**config.mk**
```make
export PLATFORM = ihp-sg13g2
export DESIGN_NAME = ucode_sequencer
export DESIGN_NICKNAME = d
export VERILOG_FILES = /design/src/rtl/ucode_sequencer.sv
export SDC_FILE = /design/constraint.sdc
export NUM_CORES = 1
export LEC_CHECK = 0
export ABC_AREA = 0
export BUFFER_PORTS_ARGS = -buffer_cell sg13g2_buf_1
export CORE_MARGIN = 20
export CORE_UTILIZATION = 47
export CTS_BUF_LIST = sg13g2_buf_16
export DETAILED_ROUTE_END_ITERATION = 10
export PLACE_DENSITY = 0.76
export SLEW_MARGIN = 40
export SYNTH_ARGS = -nofsm -noshare
export SYNTH_HDL_FRONTEND = slang
export SYNTH_SLANG_ARGS = --single-unit
export TNS_END_PERCENT = 5
```
**constraint.sdc**
```tcl
create_clock -name clk -period 2.9 [get_ports clk]
set_input_delay 0.29 -clock clk [delete_from_list [all_inputs] [get_ports clk]]
set_output_delay 0.29 -clock clk [all_outputs]
set_load 0.05 [all_outputs]
```
**src/rtl/ucode_sequencer.sv**
```systemverilog
// Micro-code sequencer: decodes RV32 instruction words to micro-routine IDs and steps a micro-PC,
// issuing one registered micro-op per step. Define UCODE_SEQ_RV32M_EN to decode the M extension.
module ucode_sequencer #(
    parameter int STEP_W       = 2,
    parameter int LOAD_STEPS   = 3,
    parameter int STORE_STEPS  = 2,
    parameter int BRANCH_STEPS = 2,
    parameter int JUMP_STEPS   = 2,
    parameter int MULDIV_STEPS = 4
) (
    input  logic              clk,
    input  logic              reset,
    input  logic              flush,
    input  logic              in_valid,
    output logic              in_ready,
    input  logic [31:0]       in_instr,
    output logic              uop_valid,
    input  logic              uop_ready,
    output logic [5:0]        uop_id,
    output logic [STEP_W-1:0] uop_step,
    output logic              uop_last,
    output logic              uop_illegal
);

    typedef enum logic [0:0] {ST_IDLE = 1'b0, ST_ISSUE = 1'b1} state_t;

    localparam logic [5:0]        ID_ILLEGAL  = 6'd63;
    localparam logic [STEP_W-1:0] ZERO_STEP   = {STEP_W{1'b0}};
    localparam logic [STEP_W-1:0] LOAD_LAST   = STEP_W'(LOAD_STEPS - 1);
    localparam logic [STEP_W-1:0] STORE_LAST  = STEP_W'(STORE_STEPS - 1);
    localparam logic [STEP_W-1:0] BRANCH_LAST = STEP_W'(BRANCH_STEPS - 1);
    localparam logic [STEP_W-1:0] JUMP_LAST   = STEP_W'(JUMP_STEPS - 1);
    localparam logic [STEP_W-1:0] MULDIV_LAST = STEP_W'(MULDIV_STEPS - 1);

    function automatic logic [5:0] decode_id(input logic [31:0] instr);
        logic [6:0] op;
        logic [2:0] f3;
        logic [6:0] f7;
        logic [5:0] id;
        op = instr[6:0];
        f3 = instr[14:12];
        f7 = instr[31:25];
        id = ID_ILLEGAL;
        case (op)
            7'b0110011: begin
                if (f7 == 7'b0000000) begin
                    case (f3)
                        3'b000:  id = 6'd1;
                        3'b001:  id = 6'd6;
                        3'b010:  id = 6'd9;
                        3'b011:  id = 6'd10;
                        3'b100:  id = 6'd5;
                        3'b101:  id = 6'd7;
                        3'b110:  id = 6'd4;
                        3'b111:  id = 6'd3;
                        default: id = ID_ILLEGAL;
                    endcase
                end else if (f7 == 7'b0100000) begin
                    case (f3)
                        3'b000:  id = 6'd2;
                        3'b101:  id = 6'd8;
                        default: id = ID_ILLEGAL;
                    endcase
                end
`ifdef UCODE_SEQ_RV32M_EN
                else if (f7 == 7'b0000001) begin
                    id = 6'd27 + {3'b000, f3};
                end
`endif
                else begin
                    id = ID_ILLEGAL;
                end
            end
            7'b0010011: begin
                case (f3)
                    3'b000:  id = 6'd14;
                    3'b010:  id = 6'd15;
                    3'b011:  id = 6'd16;
                    3'b100:  id = 6'd17;
                    3'b110:  id = 6'd18;
                    3'b111:  id = 6'd19;
                    3'b001:  id = (f7 == 7'b0000000) ? 6'd20 : ID_ILLEGAL;
                    3'b101:  id = (f7 == 7'b0000000) ? 6'd21 :
                                  (f7 == 7'b0100000) ? 6'd22 : ID_ILLEGAL;
                    default: id = ID_ILLEGAL;
                endcase
            end
            7'b0000011: id = 6'd11;
            7'b0100011: id = 6'd12;
            7'b1100011: id = 6'd13;
            7'b0110111: id = 6'd23;
            7'b0010111: id = 6'd24;
            7'b1101111: id = 6'd25;
            7'b1100111: id = 6'd26;
            default:    id = ID_ILLEGAL;
        endcase
        return id;
    endfunction

    // Index of the final step; multi-step M-extension IDs are unreachable unless enabled in decode.
    function automatic logic [STEP_W-1:0] last_index(input logic [5:0] id);
        logic [STEP_W-1:0] idx;
        case (id)
            6'd11:   idx = LOAD_LAST;
            6'd12:   idx = STORE_LAST;
            6'd13:   idx = BRANCH_LAST;
            6'd25, 6'd26: idx = JUMP_LAST;
            6'd27, 6'd28, 6'd29, 6'd30, 6'd31, 6'd32, 6'd33, 6'd34: idx = MULDIV_LAST;
            default: idx = ZERO_STEP;
        endcase
        return idx;
    endfunction

    state_t            state_r, state_nx;
    logic [5:0]        id_r, id_nx;
    logic [STEP_W-1:0] step_r, step_nx;
    logic [STEP_W-1:0] last_idx_r, last_idx_nx;
    logic              last_r, last_nx;
    logic              illegal_r, illegal_nx;
    logic              ready_s;
    logic              accept_s;
    logic [5:0]        dec_id_s;
    logic [STEP_W-1:0] dec_last_s;
    logic [STEP_W-1:0] step_inc_s;
    logic              unused_instr_s;

    assign unused_instr_s = ^{in_instr[24:15], in_instr[11:7]};
    assign dec_id_s       = decode_id(in_instr);
    assign dec_last_s     = last_index(dec_id_s);
    assign step_inc_s     = step_r + STEP_W'(1);
    assign ready_s        = !flush && ((state_r == ST_IDLE) || (uop_ready && last_r));
    assign accept_s       = in_valid && ready_s;

    // State and routine registers.
    always_ff @(posedge clk or negedge reset) begin
        if (!reset) begin
            state_r    <= ST_IDLE;
            id_r       <= 6'd0;
            step_r     <= ZERO_STEP;
            last_idx_r <= ZERO_STEP;
            last_r     <= 1'b0;
            illegal_r  <= 1'b0;
        end else begin
            state_r    <= state_nx;
            id_r       <= id_nx;
            step_r     <= step_nx;
            last_idx_r <= last_idx_nx;
            last_r     <= last_nx;
            illegal_r  <= illegal_nx;
        end
    end

    // Next state: flush beats accept, accept beats step advance; idle always carries ID 0.
    always_comb begin
        state_nx    = state_r;
        id_nx       = id_r;
        step_nx     = step_r;
        last_idx_nx = last_idx_r;
        last_nx     = last_r;
        illegal_nx  = illegal_r;
        if (flush) begin
            state_nx    = ST_IDLE;
            id_nx       = 6'd0;
            step_nx     = ZERO_STEP;
            last_idx_nx = ZERO_STEP;
            last_nx     = 1'b0;
            illegal_nx  = 1'b0;
        end else if (accept_s) begin
            state_nx    = ST_ISSUE;
            id_nx       = dec_id_s;
            step_nx     = ZERO_STEP;
            last_idx_nx = dec_last_s;
            last_nx     = (dec_last_s == ZERO_STEP);
            illegal_nx  = (dec_id_s == ID_ILLEGAL);
        end else if ((state_r == ST_ISSUE) && uop_ready) begin
            if (last_r) begin
                state_nx    = ST_IDLE;
                id_nx       = 6'd0;
                step_nx     = ZERO_STEP;
                last_idx_nx = ZERO_STEP;
                last_nx     = 1'b0;
                illegal_nx  = 1'b0;
            end else begin
                step_nx = step_inc_s;
                last_nx = (step_inc_s == last_idx_r);
            end
        end else begin
            state_nx = state_r;
        end
    end

    // Outputs come straight from registers; only in_ready looks at live inputs.
    always_comb begin
        in_ready    = ready_s;
        uop_valid   = (state_r == ST_ISSUE);
        uop_id      = id_r;
        uop_step    = step_r;
        uop_last    = last_r;
        uop_illegal = illegal_r;
    end

endmodule

```
# [Word-level counts from Yosys, hierarchy flattened]
# Memories as Yosys holds them, arrays and structs flattened.
# Index checks and enable logic that the tools add are counted.
[classes] mux=30 n_eq_ne=19 add_sub_neg=1 n_div=0 n_reduce_logical=12 shift=0 bitwise=1 multipliers=0 magnitude_cmp=0
[op_table] cell="$mux W6" n=9
[op_table] cell="$pmux W6 S9" n=1
[op_table] cell="$pmux W6 S8" n=1
[op_table] cell="$eq A7 B6 Y1 const B" n=4
[op_table] cell="$eq A7 B7 Y1 const B" n=3
[op_table] cell="$mux W2" n=8
[op_table] cell="$eq A7 B5 Y1 const B" n=2
[op_table] cell="$eq A3 B3 Y1 const B" n=4
[op_table] cell="$pmux W6 S2" n=1
[op_table] cell="$mux W1" n=10
[op_table] cell="$eq A7 B2 Y1 const B" n=1
[op_table] cell="$logic_not A7 Y1" n=1
[op_table] cell="$eq A3 B2 Y1 const B" n=2
[op_table] cell="$eq A6 B6 Y1 const B" n=1
[op_table] cell="$reduce_bool A3 Y1" n=2
[op_table] cell="$logic_and A1 B1 Y1" n=4
[op_table] cell="$eq A3 B1 Y1 const B" n=1
[op_table] cell="$logic_not A3 Y1" n=1
[op_table] cell="$add A2 B1 Y2 const B" n=1
[op_table] cell="$eq A2 B2 Y1" n=1
[op_table] cell="$logic_not A2 Y1" n=1
[op_table] cell="$reduce_and A2 Y1" n=1
[op_table] cell="$logic_not A1 Y1" n=1
[op_table] cell="$logic_or A1 B1 Y1" n=1
[op_table] cell="$not A1 Y1" n=1
[totals] output_inout_bits=12 latch_bits=0 n_memories=2 inputBits=37 ram_bits=0 regBits=13 mem_bits_ro=160 word_cells=71
[mem_list] name="(name not given)" depth=64 width=2 rd=1 rd_ports_with_merged_regs=0 write_ports=0 line_no="103" text="case (id)"
[mem_list] name="(name not given)" depth=8 width=4 rd=1 rd_ports_with_merged_regs=0 write_ports=0 line_no="47" text="case (f3)"

# [Longest topological paths before layout]
# Gate-level depths: netlist of run 1.
# An unclocked memory read counts as a cell.
[depth] depth_word=9 depth_mapped=7 ltp_nobuf=6

# [Worst setup path before layout of run 1]
# Ideal clock, no wire load.
[synth_path] path_type="register -> register" from="register last_r (netlist: uop_last)" to="register last_idx_r[0]" arrival_time_ns=1.289 path_buffers=1 setup_ns=0.127 synth_period_minus_slack_ns=1.416 required_ns=2.773 path_slack_ns=1.484 path_stages_with_launch=7 path_cell_list="dfrbpq_1 nand2_1 a21oi_1 nand2_1 buf_1 nand2b_1 o21ai_1"
[synth_via] elab_chain_cells=6 word_cells_on_any_way=9 classes_between="mux (2); reduce/logical (7)"
[synth_rtl] item="start, declared" line_no="118" text="logic last_r, last_nx;"
[synth_rtl] item="start signal, assigned" line_no="148" text="last_r <= last_nx;"
[synth_rtl] item="$logic_and A1 B1 Y1 *" line_no="131" text="assign ready_s = !flush && ((state_r == ST_IDLE) || (uop_ready && last_r));"
[synth_rtl] item="$logic_or A1 B1 Y1 *" line_no="131"
[synth_rtl] item="$logic_and A1 B1 Y1 *" line_no="131"
[synth_rtl] item="via in_ready" line_no="15" text="output logic in_ready,"
[synth_rtl] item="$logic_and A1 B1 Y1 *" line_no="132" text="assign accept_s = in_valid && ready_s;"
[synth_rtl] item="$reduce_bool A3 Y1 (no source line) / $mux W2 (equally long branches)"
[synth_rtl] item="$reduce_and A2 Y1 (no source line) / $mux W2 (equally long branches)"
[synth_rtl] item="end signal, assigned" line_no="147" text="last_idx_r <= last_idx_nx;"
[synth_rtl] item="end, declared" line_no="117" text="logic [STEP_W-1:0] last_idx_r, last_idx_nx;"
# The timed path passes the listed nets; every way through them passes the cells marked *.
# A chain may end at the register's enable or synchronous reset.

# [Worst setup path in the final report of run 1]
[layout_path] from="input in_instr[5]" to="register last_idx_r[0]"
[layout_via] elab_chain_cells=5 word_cells_on_any_way=13 classes_between="eq/ne (9); mux (3); memory (1)"
[layout_rtl] item="start, declared" line_no="16" text="input logic [31:0] in_instr,"
[layout_rtl] item="$eq A7 B7 Y1, or another cell as far along" line_no="44" text="case (op)"
[layout_rtl] item="$pmux W6 S9 *" line_no="44"
[layout_rtl] item="$mem_v2 Z64 W2 *"
[layout_rtl] item="$mux W2 *" line_no="168" text="end else if (accept_s) begin"
[layout_rtl] item="$mux W2 *" line_no="161" text="if (flush) begin"
# Mark *: on every way between the ends. The rest lies on a longest branch, timed or not.

==> results of run 1 <==
[worst reg2reg max path: stages (launching register included)]
cell and delay (ns):
dfrbpq_1 0.20, nand2_1 0.08, a21oi_1 0.13, nand2_1 0.14, buf_1 0.17, nor2_1 0.11
a22oi_1 0.08, o21ai_1 0.05
[area by class of cell]
cell class,instances,area (sq um),share of cell area
inverter,8,43.5,0.0182
multi-input combinational,133,1330,0.558
timing repair buffer,40,290,0.121
sequential,12,588,0.246
clock buffer,3,136,0.0569
[cells by family (layout without fill, tap and decap cells)]
family	Yosys count	in the layout
flip-flops	12	12
AO/OA/AOI/OAI	41	41
XOR/XNOR	5	5
buffers and inverters	15	51
AND/OR/NAND/NOR	87	87
[flip-flops by register name (all words and copies together) (netlist names)]
register / count
uop_valid: 1
uop_last: 1
last_idx_r: 2
uop_id: 5
uop_illegal: 1
uop_step: 2
[per-layer routing]
layer,global-route usage,vias to the layer above,share of wire
Metal5,0,-,0
Metal4,0.00222,0,0.045
Metal3,0.0793,48,0.40
Metal2,0.174,564,0.55
Metal1,-,655,-
[power groups by stage]
stage                     Clock, mW  Combinational, mW  Sequential [mW]
after global placement            0             0.0884            0.243
after CTS                     0.202             0.0914            0.242
after floorplan                   0             0.0464            0.261
final                         0.200             0.0912            0.242
after global routing          0.208              0.101            0.243
after detailed placement          0             0.0911            0.244
[per-stage QoR]
| stage | cells | hold WS (ns) | util | worst slack (ns) | area [sq um] |
|---|---|---|---|---|---|
| 2_1_floorplan | 160 | 0.301 | - | 1.48 | 2040 |
| 3_3_place_gp | 193 | 0.272 | 0.571 | 1.37 | 2260 |
| 3_5_place_dp | 193 | 0.274 | 0.571 | 1.31 | 2260 |
| 4_1_cts | 196 | 0.280 | 0.606 | 1.44 | 2390 |
| 5_1_grt | 196 | 0.295 | 0.606 | 1.31 | 2390 |
| 6_report | 196 | 0.276 | 0.606 | 1.43 | 2390 |
[cell usage in the layout, fill, tap and decap left out, types with 3 or more instances in the layout]
cell type	count
a21o_1	3
a21oi_1	12
a221oi_1	6
a22oi_1	4
and2_1	3
and3_1	4
buf_1	40
buf_16	3
dfrbpq_1	12
inv_1	8
nand2_1	18
nand2b_1	9
nand3_1	4
nand3b_1	5
nand4_1	3
nor2_1	12
nor2b_1	3
nor3_1	5
o21ai_1	15
or2_1	7
or3_1	5
or4_1	4
xor2_1	3
[final timing paths]
path	startpoint	end	slack, ns	cells past startpoint
max	in_instr[5]	last_idx_r[0]	1.43	8
min	uop_id[1]	uop_id[1]	0.28	2
max reg2reg	uop_last	last_idx_r[0]	1.83	7
min reg2reg	uop_id[1]	uop_id[1]	0.28	2
max in group asynchronous	reset	uop_id[3]	2.17	2
min in group asynchronous	reset	uop_step[1]	0.44	1
==> flow_metrics.py, run 1 <==
metrics = {
    "finish": {
        "area_growth_pct": 17.2,
        "fill_cells": 228,
        "drive_gt1_frac": 0.0357,
        "final_nets": 235,
        "n_antenna_cell": 0,
    },
    "critical_path": {
        "critPathMaxFanout": 8,
        "crit_required_ns": 2.90,
        "end_kind": "flip-flop",
        "arrival_ns": 1.47,
        "crit_type": "input port to flip-flop",
        "cp_cell_sequence": "buf_1 -> buf_1 -> nor2b_1 -> o21ai_1 -> nand3b_1 -> nand4_1 -> nor4_1 -> o21ai_1",
        "path_buf_inv": 2,
        "start_kind": "input port",
        "worst_path_max_delay_cell": "nor4_1",
        "path_delay_family": "simple AND/OR/NAND/NOR gates",
        "slowest_delay_ns": 0.22,
    },
    "power_and_ir_drop": {
        "p_seq_frac": 0.454,
        "power.internal_mw": 0.417,
        "ir_drop_mv": 1.00,
        "cellLeakagePower_nw": 107,
        "power_density_nw_per_um2": 223,
        "netSwitchingPower_mw": 0.116,
        "combPwrFrac": 0.171,
        "p_clk_frac": 0.375,
        "finalPower_mw": 0.533,
        "swShare": 0.217,
    },
    "synth": {
        "synthTopCellsByArea": "dfrbpq_1 (29%), o21ai_1 (6.7%), nand2_1 (6.4%)",
        "synth_nets": 197,
        "synth_comb_area_leader": "simple AND/OR/NAND/NOR gates",
        "yosysTopAreaCell": "dfrbpq_1",
        "yosys.area_share.simple": 0.408,
        "netlist_area_sq_um": 2040,
        "yosys_warnings": 1,
        "ys_types": 30,
        "yosysSeqAreaShare": 0.288,
        "muxShareOfSynthArea": 0,
        "ys.flop_type": "dfrbpq_1",
        "synth_xor_area_frac": 0.0356,
        "yosysMostFrequentCell": "nand2_1",
        "synth_common_cells": "nand2_1 (18), o21ai_1 (15), a21oi_1 (12), dfrbpq_1 (12), nor2_1 (12)",
        "ys_seq_elements": 12,
        "yosysTopAreaCellShare": 0.288,
        "syn_area_per_cell_sq_um": 12.8,
        "syn_inst": 160,
        "synth_compound_area_frac": 0.210,
    },
    "grt": {
        "grt_max_degree": 9,
        "antenna_found_initial": 0,
        "grt_pass1_wl_mm": 7.61,
        "track_usage": 0.0606,
        "overflow": 0,
        "grt_pass1_vias": 1277,
    },
    "timing": {
        "min_period_ns": 1.47,
        "finalSetupViolations": 0,
        "slew_viol_final": 0,
        "min_period_over_period": 0.508,
        "relSlewSlack": 0.878,
        "final-hold-violation-count": 0,
        "skew_ns": 0.000978,
        "rsz0062_at_grt": "no",
        "fmax_mhz": 679,
        "drv_fanout": 0,
        "setup_tns_ns": 0,
        "tightest_slew_ns": 0.305,
    },
    "drt": {
        "wl_metal4_um": 202,
        "detail_route.wl_per_cell_um": 22.7,
        "dr_total_vias": 1267,
        "metal3WireLength_mm": 1.78,
        "vias_per_cell": 6.46,
        "routed_wl_mm": 4.46,
        "drc_errors": 0,
        "drt_iter0_drc": 105,
        "ant_nets": 0,
        "wl_metal2_mm": 2.47,
        "dr.pass1.iters": 4,
    },
    "die": {
        "dieHeight_um": 106,
        "rows": 16,
        "start_util": 0.517,
        "dieArea_sq_um": 11200,
        "die_w_um": 106,
        "ios": 49,
        "fp.coreArea_sq_um": 3950,
        "nWellTaps": 0,
    },
    "clocking": {
        "clk_latency_ns": 0.12,
        "cts_sinks": 12,
        "cts_root_buffer": "buf_16",
        "cts_tree": "done",
        "cts_setup_buffers": 0,
        "numCtsBuffers": 3,
        "h-tree-depth": 1,
        "holdBufCountCts": 0,
        "cts_resized": 0,
        "clock_path_buffers": 2,
        "cts.clk_slew.worst_paths_ns": 0.02,
    },
    "placement": {
        "port_buffers": 33,
        "gp_congestion": 0.506,
        "dpl.hpwl_mm": 3.76,
    },
    "worst_hold_path": {
        "hp-class": "flip-flop to flip-flop",
    },
    "run": {
        "max_cap_viol_count": 0,
    },
    "status": {
        "status": "complete, no violations",
    },
}
(Power assumes the default switching activity.)
==> run 2: changes to the inputs <==
--- a/config.mk
+++ b/config.mk
@@ -5,7 +5,7 @@
 export SDC_FILE = /design/constraint.sdc
 export NUM_CORES = 1
 export LEC_CHECK = 0
-export ABC_AREA = 0
+export ABC_AREA = 1
 export BUFFER_PORTS_ARGS = -buffer_cell sg13g2_buf_1
 export CORE_MARGIN = 20
 export CORE_UTILIZATION = 47
==> constraint.sdc (replaced) <==
create_clock -name clk -period 1.5 [get_ports clk]
set_input_delay 0.15 -clock clk [delete_from_list [all_inputs] [get_ports clk]]
set_output_delay 0.15 -clock clk [all_outputs]
set_load 0.05 [all_outputs]
==> run 2 against run 1 <==
Compared with the run above:
- synthesized cell count grew 12%
- power up 130%
- global-route usage fell by 0.68 points
- cell area fell by 0.30%
- utilization up 0.26 points
- final cell count increased by 10%
- die area decreased by 1.2%
- critical path type unchanged
==> flow_metrics.py, run 2 <==
metrics = {
    "timing": {
        "final-hold-violation-count": 0,
        "rsz0062_at_grt": "no",
        "slew_viol_final": 0,
        "drv_fanout": 0,
        "final.setup.worst_slack_ns": 0.246,
        "fmax_mhz": 797,
        "setup_tns_ns": 0,
        "min_period_over_period": 0.836,
        "tightest_slew_ns": 0.227,
        "relSlewSlack": 0.910,
        "skew_ns": 0.000916,
        "finalSetupViolations": 0,
        "min_period_ns": 1.25,
    },
    "clocking": {
        "cts_resized": 0,
        "cts_sinks": 12,
        "clk_latency_ns": 0.12,
        "cts.clk_slew.worst_paths_ns": 0.02,
        "h-tree-depth": 1,
        "holdBufCountCts": 0,
        "cts_setup_buffers": 0,
        "clock_path_buffers": 2,
        "cts_root_buffer": "buf_16",
        "cts_tree": "done",
        "numCtsBuffers": 3,
    },
    "critical_path": {
        "reg2reg_depth": 7,
        "end_kind": "flip-flop",
        "critPathCapture": "uop_last",
        "r2r_start": "uop_last",
        "critPathMaxFanout": 4,
        "rrSetupSlack_ns": 0.48,
        "start_kind": "input port",
        "timing.rr.end": "uop_id[2]",
        "crit_type": "input port to flip-flop",
        "crit_required_ns": 1.51,
        "arrival_ns": 1.26,
        "startpoint": "in_instr[4]",
    },
    "drt": {
        "drt_iter0_drc": 94,
        "dr_total_vias": 1182,
        "detail_route.wl_per_cell_um": 18.9,
        "routed_wl_mm": 4.08,
        "vias_per_cell": 5.47,
        "dr.pass1.iters": 4,
        "drc_errors": 0,
        "ant_nets": 0,
    },
    "synth": {
        "synth_common_cells": "nand2_1 (43), inv_1 (23), nand2_2 (16), nor2_1 (16), o21ai_1 (16)",
        "ys.flop_type": "dfrbpq_1",
        "yosysTopAreaCellShare": 0.294,
        "yosysTopAreaCell": "dfrbpq_1",
        "ys_types": 23,
        "syn_inst": 179,
        "yosysSeqAreaShare": 0.294,
        "syn_area_per_cell_sq_um": 11.2,
        "yosys_warnings": 1,
        "yosysMostFrequentCell": "nand2_1",
        "netlist_area_sq_um": 2000,
        "synth_nets": 216,
        "ys_seq_elements": 12,
        "synthTopCellsByArea": "dfrbpq_1 (29%), nand2_1 (16%), nand2_2 (8.7%)",
    },
    "finish": {
        "layout_common_cells": "nand2_1 (43), buf_1 (35), inv_1 (23)",
        "fill_cells": 255,
        "largest_register_ffs": 5,
        "drive_gt1_frac": 0.171,
        "n_antenna_cell": 0,
        "area_growth_pct": 19.1,
        "final_nets": 255,
        "layout_commonest_cell": "nand2_1",
    },
    "die": {
        "start_util": 0.511,
        "dieHeight_um": 105,
        "die_w_um": 105,
        "ios": 49,
        "fp.coreArea_sq_um": 3920,
        "dieArea_sq_um": 11100,
        "nWellTaps": 0,
        "rows": 16,
    },
    "power_and_ir_drop": {
        "finalPower_mw": 1.21,
        "power_density_nw_per_um2": 506,
        "ir_drop_mv": 3.98,
        "cellLeakagePower_nw": 101,
    },
    "placement": {
        "dpl.hpwl_mm": 3.48,
        "port_buffers": 33,
        "gp_congestion": 0.526,
        "place_worst_setup_slack_ns": 0.119,
    },
    "run": {
        "max_cap_viol_count": 0,
    },
    "grt": {
        "grt_pass1_wl_mm": 6.75,
        "track_usage": 0.0538,
        "overflow": 0,
        "grt_pass1_vias": 1144,
        "grt_max_degree": 9,
        "antenna_found_initial": 0,
    },
    "status": {
        "status": "complete, no violations",
    },
    "worst_hold_path": {
        "hp-class": "input port to flip-flop",
    },
}
==> run 2: cell count changes after synthesis, sizes merged, moves of 5 or more <==
cell    delta
nand3     +10
nand2     +41
a21oi      -7
or3        -5
inv       +18
nand3b     -5
nand2b     -6
or2        -7
buf        -6
nor2      +16
a221oi     -6
==> run 2: cells by family (layout without fill, tap and decap cells) <==
kind of cell    count (synthesis)  after routing  share of synthesized area
simple gates                  115            115                      0.504
buf+inv                        27             64                     0.0789
xor+xnor                        3              3                     0.0218
flops                          12             12                      0.294
compound gates                 22             22                      0.102
==> run 2: worst min path at each step <==
stage,startpoint,end,slack [ns],cells past startpoint
3_3_place_gp,uop_id[3],uop_id[3],0.28,2
4_1_cts,uop_ready,uop_step[0],0.26,3
5_1_grt,uop_ready,uop_step[0],0.27,3
3_5_place_dp,uop_id[4],uop_id[4],0.29,2
2_1_floorplan,reset,last_idx_r[0],0.25,0
6_report,flush,uop_last,0.26,4
==> run 2: routing by layer <==
| layer | vias to the layer above | share of wire | GRT usage | wire, um |
|---|---|---|---|---|
| Metal3 | 25 | 0.39 | 0.0710 | 1590 |
| Metal2 | 513 | 0.59 | 0.156 | 2410 |
| Metal1 | 644 | - | - | - |
| Metal4 | 0 | 0.021 | 0 | 84 |
| Metal5 | - | 0 | 0 | 0 |
==> run 2: critical path, stage by stage <==
cell	delay [ns]
buf_1	0.09
inv_1	0.06
nand2_1	0.07
inv_1	0.04
o21ai_1	0.16
nand2_2	0.08
nor2_2	0.09
nand2b_2	0.11
nor2_2	0.05
nor2b_1	0.05
nand2_1	0.07
nand2_2	0.04
nand2_2	0.05
nand2_2	0.04
nand2_2	0.04
nand2_2	0.03
nand2_2	0.03
==> run 2: layout make-up <==
cell class	instances	area, sq um	area share
Clock buffer	3	136	0.0571
Inverter	26	151	0.0632
Multi-Input combinational cell	140	1260	0.527
Sequential cell	12	588	0.247
Timing Repair Buffer	35	254	0.107
==> run 2: stage by stage <==
step           cells   util  cell area [sq um]  hold slack (ns)
2_1_floorplan    179      -               2000            0.247
3_3_place_gp     213  0.574               2250            0.283
3_5_place_dp     213  0.574               2250            0.293
4_1_cts          216  0.608               2380            0.258
5_1_grt          216  0.608               2380            0.269
6_report         216  0.608               2380            0.263
==> run 2: report_power, final <==
group          switching, mW  internal [mW]  total, mW
sequential            0.0251          0.509      0.534
clock                 0.0918          0.291      0.383
combinational          0.216         0.0743      0.290
total                  0.333          0.874       1.21
